--- src/rtl/dff_serial_pkg.sv ---
// dff_serial_pkg: shared types and line-level constants for the serial transmitter.
// The transmitter has one build option, the DFF_SERIAL_TX_PARITY_EN macro. The
// PARITY encoding is always present in the enum so that both builds share one type.
package dff_serial_pkg;

  // Frame sequencing states: IDLE -> START -> DATA -> [PARITY] -> STOP -> IDLE
  typedef enum logic [2:0] {
    IDLE   = 3'd0,
    START  = 3'd1,
    DATA   = 3'd2,
    PARITY = 3'd3,
    STOP   = 3'd4
  } tx_state_t;

  // Line levels seen by the downstream single-bit sampler
  localparam logic LINE_IDLE = 1'b1;
  localparam logic START_BIT = 1'b0;
  localparam logic STOP_BIT  = 1'b1;

  // Width needed to count 0..bound-1, never narrower than one bit
  function automatic int cnt_width(input int bound);
    return (bound > 1) ? $clog2(bound) : 1;
  endfunction

endpackage

--- src/rtl/dff_bit_timer.sv ---
// dff_bit_timer: per-bit dwell timer for the serial transmitter.
// Counts 0..CLKS_PER_BIT-1 and raises tick on the terminal count, then wraps.
// clear forces the count back to zero so every state starts a fresh bit period.
// With CLKS_PER_BIT=1 the count is pinned at zero and tick is permanently high.
module dff_bit_timer
  import dff_serial_pkg::*;
#(
  parameter int CLKS_PER_BIT = 4
) (
  input  logic clk,
  input  logic rst,
  input  logic clear,
  output logic tick
);

  localparam int CNT_W = cnt_width(CLKS_PER_BIT);
  localparam logic [CNT_W-1:0] CNT_LAST = CNT_W'(CLKS_PER_BIT - 1);

  logic [CNT_W-1:0] cnt;

  // Bit-period counter: restarts on clear or terminal count, never passes CNT_LAST
  always_ff @(posedge clk or negedge rst) begin
    if (!rst) begin
      cnt <= '0;
    end else if (clear || tick) begin
      cnt <= '0;
    end else begin
      cnt <= cnt + CNT_W'(1);
    end
  end

  assign tick = (cnt == CNT_LAST);

endmodule

--- src/rtl/dff_serial_tx.sv ---
// dff_serial_tx: parallel-to-serial frame transmitter.
// Accepts a DATA_W-bit word on a valid/ready handshake and drives a registered
// serial line: start bit, data LSB first, optional even parity, stop bit, each
// held for CLKS_PER_BIT clocks. frame_done pulses for one cycle after the stop bit.
// Build option: define DFF_SERIAL_TX_PARITY_EN to insert the parity bit.
// rst is asynchronous and active-low; while it is low the line sits at idle (1).
module dff_serial_tx
  import dff_serial_pkg::*;
#(
  parameter int DATA_W       = 8,
  parameter int CLKS_PER_BIT = 4
) (
  input  logic              clk,
  input  logic              rst,
  input  logic [DATA_W-1:0] din,
  input  logic              din_valid,
  output logic              din_ready,
  output logic              dout,
  output logic              busy,
  output logic              frame_done
);

  localparam int IDX_W = cnt_width(DATA_W);
  localparam logic [IDX_W-1:0] IDX_LAST = IDX_W'(DATA_W - 1);

  tx_state_t         state;
  tx_state_t         state_next;
  logic              tick;
  logic              timer_clear;
  logic              accept;
  logic              shift_now;
  logic [DATA_W-1:0] shreg;
  logic [DATA_W-1:0] shreg_nxt;
  logic [IDX_W-1:0]  idx;
  logic              dout_next;
`ifdef DFF_SERIAL_TX_PARITY_EN
  logic              par_q;
`endif

  assign accept    = din_valid && din_ready;
  assign shift_now = (state == DATA) && tick;

  // Every state gets a full bit period: restart the timer on any state change
  // and keep it parked while idle so START begins at count zero.
  assign timer_clear = (state_next != state) || (state == IDLE);

  dff_bit_timer #(
    .CLKS_PER_BIT(CLKS_PER_BIT)
  ) u_bit_timer (
    .clk  (clk),
    .rst  (rst),
    .clear(timer_clear),
    .tick (tick)
  );

  // State register
  always_ff @(posedge clk or negedge rst) begin
    if (!rst) begin
      state <= IDLE;
    end else begin
      state <= state_next;
    end
  end

  // Next-state logic: each bit-carrying state advances only on the timer tick
  always_comb begin
    state_next = state;
    case (state)
      IDLE: begin
        if (accept) state_next = START;
      end
      START: begin
        if (tick) state_next = DATA;
      end
      DATA: begin
        if (tick && (idx == IDX_LAST)) begin
`ifdef DFF_SERIAL_TX_PARITY_EN
          state_next = PARITY;
`else
          state_next = STOP;
`endif
        end
      end
      PARITY: begin
`ifdef DFF_SERIAL_TX_PARITY_EN
        if (tick) state_next = STOP;
`else
        state_next = IDLE;
`endif
      end
      STOP: begin
        if (tick) state_next = IDLE;
      end
      default: state_next = IDLE;
    endcase
  end

  // Shift register next value: load on acceptance, shift right once per data bit
  always_comb begin
    shreg_nxt = shreg;
    if (accept) begin
      shreg_nxt = din;
    end else if (shift_now) begin
      shreg_nxt = shreg >> 1;
    end
  end

  // Output logic: handshake, busy flag, and the level the line takes next cycle
  always_comb begin
    din_ready = (state == IDLE) && rst;
    busy      = (state != IDLE);
    dout_next = LINE_IDLE;
    case (state_next)
      IDLE:   dout_next = LINE_IDLE;
      START:  dout_next = START_BIT;
      DATA:   dout_next = shreg_nxt[0];
`ifdef DFF_SERIAL_TX_PARITY_EN
      PARITY: dout_next = par_q;
`endif
      STOP:   dout_next = STOP_BIT;
      default: dout_next = LINE_IDLE;
    endcase
  end

  // Latched word and data-bit index; the word only changes on acceptance
  always_ff @(posedge clk or negedge rst) begin
    if (!rst) begin
      shreg <= '0;
      idx   <= '0;
    end else begin
      shreg <= shreg_nxt;
      if ((state != DATA) || (tick && (idx == IDX_LAST))) begin
        idx <= '0;
      end else if (tick) begin
        idx <= idx + IDX_W'(1);
      end
    end
  end

`ifdef DFF_SERIAL_TX_PARITY_EN
  // Even parity of the word, captured with the word so later din changes cannot affect it
  always_ff @(posedge clk or negedge rst) begin
    if (!rst) begin
      par_q <= 1'b0;
    end else if (accept) begin
      par_q <= ^din;
    end
  end
`endif

  // Registered line and end-of-frame pulse; reset forces the line idle immediately
  always_ff @(posedge clk or negedge rst) begin
    if (!rst) begin
      dout       <= LINE_IDLE;
      frame_done <= 1'b0;
    end else begin
      dout       <= dout_next;
      frame_done <= (state == STOP) && tick;
    end
  end

endmodule

--- config.mk ---
export PLATFORM = ihp-sg13g2
export DESIGN_NAME = dff_serial_tx
export DESIGN_NICKNAME = d
export VERILOG_FILES = /design/src/rtl/dff_serial_pkg.sv /design/src/rtl/dff_bit_timer.sv /design/src/rtl/dff_serial_tx.sv
export SDC_FILE = /design/constraint.sdc
export NUM_CORES = 1
export LEC_CHECK = 0
export ABC_AREA = 1
export ABC_CLOCK_PERIOD_IN_PS = 1800
export BUFFER_PORTS_ARGS = -buffer_cell sg13g2_buf_2
export CAP_MARGIN = 20
export CORE_MARGIN = 25
export CORE_UTILIZATION = 35
export DETAILED_ROUTE_END_ITERATION = 8
export REMOVE_ABC_BUFFERS = 1
export SLEW_MARGIN = 20
export SYNTH_ARGS = -nofsm -noshare
export SYNTH_HDL_FRONTEND = slang
export SYNTH_HIERARCHICAL = 1
export SYNTH_SLANG_ARGS = --single-unit
--- constraint.sdc ---
create_clock -name clk -period 1.8 [get_ports clk]
set_clock_uncertainty 0.05 [all_clocks]
set_input_delay 0.54 -clock clk [delete_from_list [all_inputs] [get_ports clk]]
set_output_delay 0.54 -clock clk [all_outputs]
set_load 0.05 [all_outputs]
==> reports/summary.md, run 1 <==
The flow ran to the end, and the final reports show no timing, DRC or antenna violations. After detailed routing, the number of vias per cell comes to 5.67. Along the worst path, the maximum fanout reaches 7. The first global-routing pass estimated 4410 um of wire. The die boundary height was 116 um. The core region is 4230 um^2. For the worst setup path, the data required time is 1.21 ns. Hold timing on the final database bottoms out at a slack of 0.233 ns.

The critical path start-end classification is in2out. The logs give 1.25 mW for the total chip power and 0 for the number of remaining DRC errors. At the pin with the least slew margin, the transition time is 0.306 ns.

Buffers added to address setup during post-CTS repair amount to 0. The logs give 0 for the number of antenna violations at the first check in global routing and 714 for the detailed-route via count. For this design the top-level I/O count stands at 15.

The later-pin clock latency in the skew report came out at 0.19 ns. The type of the most critical hold path was reg2reg. Setup repair after global routing left no endpoint under its margin. After detailed routing, the total wire length is 2770 um. In this run the remaining antenna-violating nets after routing total 0. For the critical path data arrival time, the log shows 0.92 ns. No sink is reached through more buffers than the 2 on the longest clock path. For the number of nets at the end of the flow, the log shows 137.

TritonCTS built the clock tree. Entering global routing, the biggest net connects 9 pins. The run gives 13500 um^2 as the floorplan die area. For this run, the detailed router's first-pass iteration total came to 4. The number of failing hold endpoints at the final stage was 0.

The analysis attributes to cell leakage a power of 159 nW. The number of buffers inserted by port buffering is 14, and the shortest period the worst path allows is 1.51 ns. The max-fanout violation count is 0, and the number of gates given a new drive strength after cts is 0.

The sequential area share after synthesis is 0.572, and the wire length per cell is 22.0 um. The inserted tap cell count is 0. The placed wire-length estimate is 2110 um, and the final core utilization is 0.415. The total overflow left after global routing is 0. The distinct cell type count of the synthesized netlist came out at 14. The tools report the post-synthesis cell area as 1540 um^2. The clock-pin slew of the registers on the worst-case setup and hold paths is 0.06 ns, and the antenna diode count is 0. For the final routed database, the setup TNS stands at 0 ns. Clock tree synthesis found a total of 18 sinks. Max-cap violations in this run came to 0. The power density of the placed cells is 710 nW/um^2, and the via count of the first global-routing pass is 724. Counting the buffers created by CTS gives 5.

STA classifies the critical path endpoint as an output pin. The logs give 0.878 for the tightest slew margin relative to the limit and 0.484 for the placer's final routability congestion estimate. The run gives 662 MHz as the maximum clock frequency. Initial core utilization: 0.365. The reg-to-reg setup timing slack was 0.63 ns; the final critical-path share of the clock period was 0.839. The number of synthesis warnings was 4.

The H-tree was split into 2 levels. In this run, the number of DRC markers left after iteration 0 of detailed routing was 32. The synthesized instance count is 101. Setup violations remaining at the end of the flow were counted as 0.

After clock tree synthesis, the flow added hold-fix buffers numbering 0. Max-slew violation count: 0. The share of post-route cells with drive strength above 1 works out to 0.230. The layout overhead on the synthesized area is 13.8%, and the overall global routing resource usage is 0.0298. STA classifies the critical path startpoint as an input port.

The number of standard-cell rows in the floorplan was 17; the post-synthesis register bit count was 18. Buffer type at the clock tree root: buf_2. The mean post-synth cell area came out at 15.3 um^2. The die span in x works out to 116 um. IR analysis of the VDD net gives a maximum drop of 3.87 mV.
==> per-stage QoR <==
stage	instance area [um^2]	setup slack (ns)	instances
finish	1750	0.289	126
global route	1750	0.243	126
CTS	1750	0.276	126
detailed placement	1700	0.282	119
global placement	1700	0.292	119
floorplan	1540	0.426	101
==> Yosys cell counts <==
library cell  number  share of area
nand2_1           30           0.14
nor4_1             1         0.0071
nor3_2             1          0.011
nand2_2            2          0.014
inv_2              3          0.014
inv_1             14          0.049
a21oi_1            5          0.029
nor2_1             3          0.014
nand4_1            2          0.014
dfrbpq_1          18           0.57
nor2_2             3          0.021
o21ai_1            6          0.035
nand3_1           12          0.071
inv_4              1         0.0071
==> path summary, 6_finish.rpt <==
check / depth (start not counted) / from / endpoint
setup / recovery: 4 / rst / din_ready
hold / removal: 1 / u_bit_timer/cnt[0] / u_bit_timer/cnt[0]
setup reg to reg: 9 / u_bit_timer/cnt[0] / u_bit_timer/cnt[1]
hold reg to reg: 1 / u_bit_timer/cnt[0] / u_bit_timer/cnt[0]
max in group asynchronous: 2 / rst / idx[2]
min in group asynchronous: 1 / rst / state[0]
==> cell families (layout without fill, tap and decap cells) <==
group                  after synthesis  count (layout)  synth area share
AOI/OAI and AO/OA                   11              11            0.0647
buffers and inverters               18              43            0.0706
DFF                                 18              18             0.572
and+or+nand+nor                     54              54             0.293
==> flip-flops by register name (all words and copies together) (netlist names) <==
signal	flops
frame_done	1
idx	3
shreg	8
state	3
u_bit_timer/cnt	2
dout	1
==> layout by cell type (no fill, tap or decap) <==
cell type and count:
nor3_2 1, nor4_1 1, nor2_1 3, buf_2 19
inv_4 1, dfrbpq_1 18, nor2_2 3, buf_1 4
a21oi_1 5, nand3_1 12, nand4_1 2, inv_1 16
inv_2 3, nand2_2 2, o21ai_1 6, nand2_1 30
==> routing by layer <==
layer,global-route usage,wire length (um),vias up
Metal1,-,-,384
Metal2,0.0700,1350,316
Metal3,0.0512,1370,14
Metal4,0,55,0
Metal5,0,0,-
==> report_power, final <==
part	switching, mW	total [mW]	internal (mW)
Clock	0.0969	0.156	0.0587
Sequential	0.0542	0.786	0.731
Combinational	0.200	0.304	0.104
Total	0.351	1.25	0.894
==> worst max-delay path, stage by stage <==
cell,delay (ns)
buf_2,0.10
nand3_1,0.09
inv_1,0.04
buf_2,0.14
==> cell type report <==
cell class	instances	area [um^2]
clock inverters	2	10.9
clock buffers	5	45.4
repair buffers	18	156
flip-flops and latches	18	882
multi-input cells	65	552
fillers	277	2470
inverters	18	109
Power figures use the tool's default switching activity.
==> inputs of run 2 (changes only) <==
--- a/config.mk
+++ b/config.mk
@@ -5,8 +5,8 @@
 export SDC_FILE = /design/constraint.sdc
 export NUM_CORES = 1
 export LEC_CHECK = 0
-export ABC_AREA = 1
-export ABC_CLOCK_PERIOD_IN_PS = 1800
+export ABC_AREA = 0
+export ABC_CLOCK_PERIOD_IN_PS = 1300
 export BUFFER_PORTS_ARGS = -buffer_cell sg13g2_buf_2
 export CAP_MARGIN = 20
 export CORE_MARGIN = 25
==> constraint.sdc (replaced) <==
create_clock -name clk -period 1.3 [get_ports clk]
set_clock_uncertainty 0.05 [all_clocks]
set_input_delay 0.39 -clock clk [delete_from_list [all_inputs] [get_ports clk]]
set_output_delay 0.39 -clock clk [all_outputs]
set_load 0.05 [all_outputs]
==> run 2 against run 1 <==
  * Synthesized cell count is 11% lower
  * Cell area grew 1.4%
  * Total power grew 38%
  * Global-route usage fell by 0.29 points
  * Setup slack got worse by 0.21 ns
  * Utilization grew 0.30 points
==> reports/summary.md, run 2 <==
The number of antenna violations at the first check in global routing is 0 (unchanged), and the number of failing hold endpoints at the final stage is 0 (unchanged). The tightest slew margin relative to the limit was 0.925 (was 0.878); the total CTS buffers was 5 (unchanged). The ratio of routed vias to standard cells is 5.70 (was 5.67), and the sum of overflow across all layers after global routing is 0 (unchanged). The tools report the endpoint of the most critical register-to-register path as shreg[5] (was u_bit_timer/cnt[1]). The post-synthesis cell area is 1580 um^2 (was 1540 um^2). Static timing analysis puts the maximum clock frequency at 818 MHz. The tools report the minimum hold slack as 0.233 ns (about the same).

The post-route standard cell area excluding fillers was 1780 um^2 (was 1750 um^2); the initial core utilization was 0.371 (was 0.365). The overall global routing resource usage came out at 0.0270 (was 0.0298). Maximum fanout along the worst path: 6 (was 7).

The capturing element of the worst setup path was din_ready (unchanged). The starting DRC count in detailed routing is 36 (was 32), and the share of post-route cells with drive strength above 1 is 0.252 (was 0.230). The most frequent standard cell in the layout excluding fill and tap cells is buf_2 (was nand2_1). The Metal3 wire length was 1030 um (was 1370 um). The total chip power is 1.72 mW (was 1.25 mW). The startpoint type of the worst setup path is a register (was an input port). The flip-flop count of the largest register, all copies and words added is 8 (unchanged). The boundary pin count was 15 (unchanged); the layout overhead on the synthesized area was 12.8% (was 13.8%). The run gives 0.559 (was 0.572) as the sequential area share after synthesis.

The category of the worst setup path capture point is an output pin (unchanged). The run gives 0.78 ns (was 0.92 ns) as the critical path data arrival time. The total of endpoints with negative setup slack in the final report is 0 (unchanged), and the final critical-path share of the clock period is 0.940. For the sum of negative setup slack, the log shows 0 ns (unchanged). The logs give 656 (was 714) for the detailed-route via count and 4260 um^2 (was 4230 um^2) for the placeable core region. The measured slew at the worst slew-check pin was 0.189 ns (was 0.306 ns). Synthesized instance count: 90 (was 101). The worst endpoint required time was 0.86 ns (was 1.21 ns); the later-pin clock latency in the skew report was 0.19 ns (about the same). Most used standard cells in the synthesized netlist: dfrbpq_1 (18), inv_1 (12), nor2_1 (9), o21ai_1 (9), a22oi_1 (7) (was nand2_1 (30), dfrbpq_1 (18), inv_1 (14)).

The standby leakage power was 162 nW (was 159 nW). The tools report the inserted tap cell count as 0 (unchanged). The buffer type at the clock tree root is buf_2 (unchanged). The logs give 3920 um (was 4410 um) for the first-pass GRT wire length and 2 (unchanged) for the maximum level of the CTS H-tree. The logs give 1710 um^2 (was 1700 um^2) for the area after detailed placement and 0.28 ns (was 0.63 ns) for the reg-to-reg setup timing slack. The via count of the first global-routing pass came out at 666 (was 724). The tools report the maximum clock insertion buffer count as 2 (unchanged). The logs give 13700 um^2 (was 13500 um^2) for the floorplan die area and 24 (was 14) for the distinct cell type count of the synthesized netlist. Setup repair after global routing left no endpoint under its margin. For the number of nets at the end of the flow, the log shows 126 (was 137). The run gives 18 (unchanged) as the number of clock sinks seen by CTS.

The tools report the largest net degree at the start of global routing as 8 (was 9). The routed length on Metal4 is 5 um (was 55 um). The predominant post-synthesis flop cell was dfrbpq_1 (unchanged). The number of synthesis warnings is 4 (unchanged).

The cell type with the largest total area after synthesis was dfrbpq_1 (unchanged). The die span in x was 117 um (was 116 um); the number of search-and-repair iterations in the first detailed-routing pass was 4 (unchanged). The shortest period the worst path allows works out to 1.22 ns. The logs give 1950 um (was 2110 um) for the placed wire-length estimate and 0 (unchanged) for the remaining antenna violation count after routing. The critical path start-end classification was reg2out (was in2out). TritonCTS built the clock tree. The number of setup buffers added after CTS came out at 0 (unchanged).

Cell types with the largest area share after synthesis: dfrbpq_1 (56%), o21ai_1 (5.2%), a22oi_1 (4.8%) (was dfrbpq_1 (57%), nand2_1 (14%), nand3_1 (7.1%)). The cell with the largest stage delay on the worst path was dfrbpq_2 (was buf_2). Clock-pin slew of the registers on the worst-case setup and hold paths: 0.06 ns (about the same).

The logs give 0 (unchanged) for the number of max-cap violations and 2470 um (was 2770 um) for the total wire length. The launch point of the worst reg-to-reg path was state[1] (was u_bit_timer/cnt[0]). The run gives 0 (unchanged) as the max-slew violation count. Most frequent cells in the layout: buf_2 (19), dfrbpq_1 (15), inv_1 (14) (was nand2_1 (30), buf_2 (19), dfrbpq_1 (18)). The power density of the placed cells is 966 nW/um^2 (was 710 nW/um^2), and the final core utilization is 0.418 (was 0.415).

The tools report the max-fanout violation count as 0 (unchanged). Most used standard cell by instance count after synthesis: dfrbpq_1 (was nand2_1). The delay of the slowest critical-path stage was 0.23 ns (was 0.14 ns); the post-synthesis register bit count was 18 (unchanged). For the antenna diode count, the log shows 0 (unchanged). The type of the most critical hold path is reg2reg (unchanged).

The register containing the most flip-flops in the final layout is shreg (unchanged). The die boundary height was 117 um (was 116 um). Critical-path cell list: nor3_2 > and2_1 > buf_4 (was buf_2 > nand3_1 > inv_1 > buf_2). The run finished with clean final reports. The fraction of post-synthesis cell area in the top cell type by area works out to 0.559 (was 0.572). The number of buffers inserted by port buffering was 14 (unchanged); the maximum VDD drop was 2.39 mV (was 3.87 mV). Length in cells of the worst reg-to-reg path: 5 (was 9). Largest regs: shreg: 8 flops, idx: 3 flops, state: 3 flops (unchanged).

The number of remaining DRC errors was 0 (unchanged). The post-route Metal2 wirelength was 1440 um (was 1350 um); the mean post-synth cell area was 17.5 um^2 (was 15.3 um^2). The wire length per cell was 21.5 um (was 22.0 um). The run gives 17 (unchanged) as the number of standard-cell rows in the floorplan. The startpoint of the worst setup timing path was state[1] (was rst). For the placer's final routability congestion estimate, the log shows 0.491 (was 0.484).
-- run 2: routing by layer --
| metal | part of all wire | global-route usage |
|---|---|---|
| Metal2 | 0.58 | 0.0728 |
| Metal3 | 0.42 | 0.0391 |
| Metal4 | 0.0020 | 0 |
| Metal5 | 0 | 0 |
-- run 2: layout make-up --
| type | instances | area [um^2] |
|---|---|---|
| repair buffers | 20 | 178 |
| fillers | 266 | 2480 |
| clock buffers | 5 | 45.4 |
| multi-input cells | 58 | 593 |
| flip-flops and latches | 18 | 887 |
| inverters | 12 | 65.3 |
| clock inverters | 2 | 10.9 |
-- run 2: how the worst min path moves through the flow --
stage	depth (start not counted)	start	end	slack, ns
detailed placement	1	u_bit_timer/cnt[0]	u_bit_timer/cnt[0]	0.22
global route	1	u_bit_timer/cnt[0]	u_bit_timer/cnt[0]	0.26
finish	1	u_bit_timer/cnt[0]	u_bit_timer/cnt[0]	0.23
global placement	1	u_bit_timer/cnt[0]	u_bit_timer/cnt[0]	0.22
CTS	1	u_bit_timer/cnt[0]	u_bit_timer/cnt[0]	0.24
floorplan	1	u_bit_timer/cnt[0]	u_bit_timer/cnt[0]	0.21
-- run 2: per-stage QoR --
stage	std cells	setup WS, ns
after floorplan	88	0.228
after global placement	108	0.163
after detailed placement	108	0.161
after CTS	115	0.0207
after global routing	115	0.0128
final	115	0.0781
-- run 2: logic make-up after synthesis --
| group | share of synthesized area |
|---|---|
| AOI/OAI and AO/OA | 0.123 |
| buffers and inverters | 0.0655 |
| muxes | 0.0368 |
| and+or+nand+nor | 0.179 |
| DFF | 0.559 |
| xor gates and xnor gates | 0.0368 |
-- run 2: power by group --
part | switching (mW) | internal (mW) | total [mW]
Combinational | 0.229 | 0.205 | 0.434
Clock | 0.116 | 0.0809 | 0.197
Sequential | 0.0779 | 1.01 | 1.09
Total | 0.424 | 1.30 | 1.72
-- run 2: worst max-delay path: cells and delay by family (launching register included) --
family	cells	cell delay [ns]
flip-flops	1	0.23
AND/OR/NAND/NOR	2	0.25
buffers and inverters	1	0.12
-- run 2: what timing repair did --
action                     CTS  global route
setup endpoints to repair    0             1
hold buffers                 0             0
resized for setup            0             4
==> inputs of run 3 (changes only) <==
--- a/config.mk
+++ b/config.mk
@@ -13,6 +13,7 @@
 export CORE_UTILIZATION = 35
 export DETAILED_ROUTE_END_ITERATION = 8
 export REMOVE_ABC_BUFFERS = 1
+export SETUP_SLACK_MARGIN = 0.2
 export SLEW_MARGIN = 20
 export SYNTH_ARGS = -nofsm -noshare
 export SYNTH_HDL_FRONTEND = slang
==> run 3 against run 2 <==
  * Critical endpoint unchanged
  * Die area stayed put
  * Via count is 5.0% higher
  * Highest routed layer unchanged
  * Largest power group unchanged
  * Sequential cell count stayed put
  * Sequential power hardly changed
==> reports/summary.md, run 3 (same netlist as run 2, synthesis figures left out) <==
The maximum clock frequency came out at 857 MHz (was 818 MHz). The buffer type at the clock tree root was buf_2 (unchanged). The power density of the placed cells works out to 950 nW/um^2 (was 966 nW/um^2).

The ratio of routed vias to standard cells came out at 5.51 (was 5.70). The number of remaining DRC errors is 0 (unchanged), and the sum of negative setup slack is 0 ns (unchanged). The post-route standard cell area excluding fillers was 1890 um^2 (was 1780 um^2); the final critical-path share of the clock period was 0.898 (was 0.940). The area after detailed placement is 1710 um^2 (unchanged). The number of buffers inserted by port buffering is 14 (unchanged). Setup repair after global routing could not meet its margin everywhere. For the number of search-and-repair iterations in the first detailed-routing pass, the log shows 3 (was 4). The logs give 15 (unchanged) for the boundary pin count and 680 (was 666) for the via count of the first global-routing pass. The flow ran to the end, and the final reports show no timing, DRC or antenna violations. The number of nets at the end of the flow is 136 (was 126), and the post-route Metal2 wirelength is 1500 um (was 1440 um). The tools report the floorplan die area as 13700 um^2 (unchanged). The tools report the launch point of the worst reg-to-reg path as state[0] (was state[1]). The wire length per cell is 20.6 um (was 21.5 um), and the layout overhead on the synthesized area is 19.5% (was 12.8%). The number of antenna violations at the first check in global routing is 0 (unchanged), and the number of hold-repair buffers added at the cts stage is 0 (unchanged). Metal3 wire length: 1050 um (was 1030 um). Startpoint type of the worst setup path: a register (unchanged).

The total of endpoints with negative setup slack in the final report is 0 (unchanged). The type of the most critical hold path is reg2reg (unchanged). The run gives 0 (unchanged) as the max-fanout violation count. Register containing the most flip-flops in the final layout: shreg (unchanged). The run gives 0.86 ns (about the same) as the worst endpoint required time. The most frequent standard cell in the layout excluding fill and tap cells is buf_2 (unchanged). The remaining antenna violation count after routing was 0 (unchanged); the measured slew at the worst slew-check pin was 0.196 ns (was 0.189 ns). The placed wire-length estimate is 1950 um (unchanged), and the clock-pin slew of the registers on the worst-case setup and hold paths is 0.05 ns (was 0.06 ns).

Most frequent cells in the layout: buf_2 (19), dfrbpq_1 (15), inv_1 (14) (unchanged). The starting DRC count in detailed routing is 46 (was 36). The overall global routing resource usage is 0.0277 (was 0.0270). The logs give 2570 um (was 2470 um) for the total wire length and 5 (unchanged) for the total CTS buffers. For the detailed-route via count, the log shows 689 (was 656).

The launch instance of the worst min-delay path was u_bit_timer/cnt[0] (unchanged). The maximum level of the CTS H-tree is 2 (unchanged), and the sum of overflow across all layers after global routing is 0 (unchanged). The antenna diode count came out at 0 (unchanged).

For the number of clock sinks seen by CTS, the log shows 18 (unchanged). Largest regs: shreg: 8 flops, idx: 3 flops, state: 3 flops (unchanged). The number of max-cap violations is 0 (unchanged), and the maximum VDD drop is 5.61 mV (was 2.39 mV). The largest net degree at the start of global routing was 8 (unchanged); the shortest period the worst path allows was 1.17 ns (was 1.22 ns). The tools report the routed length on Metal4 as 22 um (was 5 um). The flip-flop count of the largest register, all copies and words added was 8 (unchanged).

The number of failing hold endpoints at the final stage was 0 (unchanged); the later-pin clock latency in the skew report was 0.19 ns (about the same). The die boundary height works out to 117 um (unchanged). The die span in x came out at 117 um (unchanged).

The maximum clock insertion buffer count was 2 (unchanged); the standby leakage power was 158 nW (was 162 nW). The maximum fanout along the worst path was 3 (was 6). The initial core utilization came out at 0.371 (unchanged). Critical path start-end classification: reg2out (unchanged). The tightest slew margin relative to the limit was 0.922 (was 0.925); the max-slew violation count was 0 (unchanged). For the placer's final routability congestion estimate, the log shows 0.491 (unchanged). The inserted tap cell count is 0 (unchanged), and the placeable core region is 4260 um^2 (unchanged).

Number of standard-cell rows in the floorplan: 17 (unchanged). The share of post-route cells with drive strength above 1 was 0.256 (was 0.252). Category of the worst setup path capture point: an output pin (unchanged). The tools report the startpoint of the worst setup timing path as state[0] (was state[1]). The critical path data arrival time was 0.73 ns (was 0.78 ns); the first-pass GRT wire length was 4050 um (was 3920 um). TritonCTS built the clock tree.
[run 3: cell count changes in the layout (fill, tap and decap cells not counted)]
cell,previous run,this run
or2_1,2,1
buf_8,0,2
or2_2,0,1
buf_1,5,13
[run 3: worst max-delay path, stage by stage (launching register included)]
cell and delay (ns):
dfrbpq_2 0.20, nor3_2 0.12, and2_1 0.13, buf_8 0.09
[run 3: report_power, final]
| part | internal, mW | switching (mW) |
|---|---|---|
| registers | 1.01 | 0.0604 |
| clock network | 0.0809 | 0.117 |
| logic | 0.261 | 0.264 |
[run 3: timing repair]
| action | in CTS | in global routing |
|---|---|---|
| gates resized for setup | 6 | 4 |
| endpoints found under the setup margin | 2 | 11 |
| setup buffers | 6 | 4 |
| endpoints found under the hold margin | 0 | 0 |
| pin swaps | 2 | 6 |
[run 3: worst paths after layout]
kind	endpoint	slack [ns]	cells after the start
hold reg to reg	u_bit_timer/cnt[0]	0.23	1
setup reg to reg	shreg[0]	0.20	7
setup / recovery	din_ready	0.13	3
min in group asynchronous	shreg[0]	0.51	2
hold / removal	u_bit_timer/cnt[0]	0.23	1
max in group asynchronous	shreg[6]	0.38	3
[run 3: per-layer routing]
layer | global-route usage | part of all wire
Metal5 | 0 | 0
Metal4 | 0 | 0.0085
Metal3 | 0.0396 | 0.41
Metal2 | 0.0755 | 0.58
[run 3: cell type report]
| cell class | count | area, um^2 |
|---|---|---|
| sequential | 18 | 887 |
| clock inverter | 2 | 10.9 |
| inverter | 12 | 65.3 |
| timing repair buffer | 30 | 283 |
| fill | 259 | 2370 |
| clock buffer | 5 | 45.4 |
| multi-input combinational | 58 | 595 |
[run 3: through the flow]
stage	utilization	setup slack (ns)	total power, mW	hold WS, ns	std cells
6_report	0.443	0.133	1.79	0.233	125
5_1_grt	0.443	0.0626	1.89	0.260	125
4_1_cts	0.432	0.122	1.78	0.236	121
3_5_place_dp	0.402	0.161	1.53	0.220	108
3_3_place_gp	0.402	0.163	1.52	0.215	108
2_1_floorplan	-	0.228	1.41	0.206	88
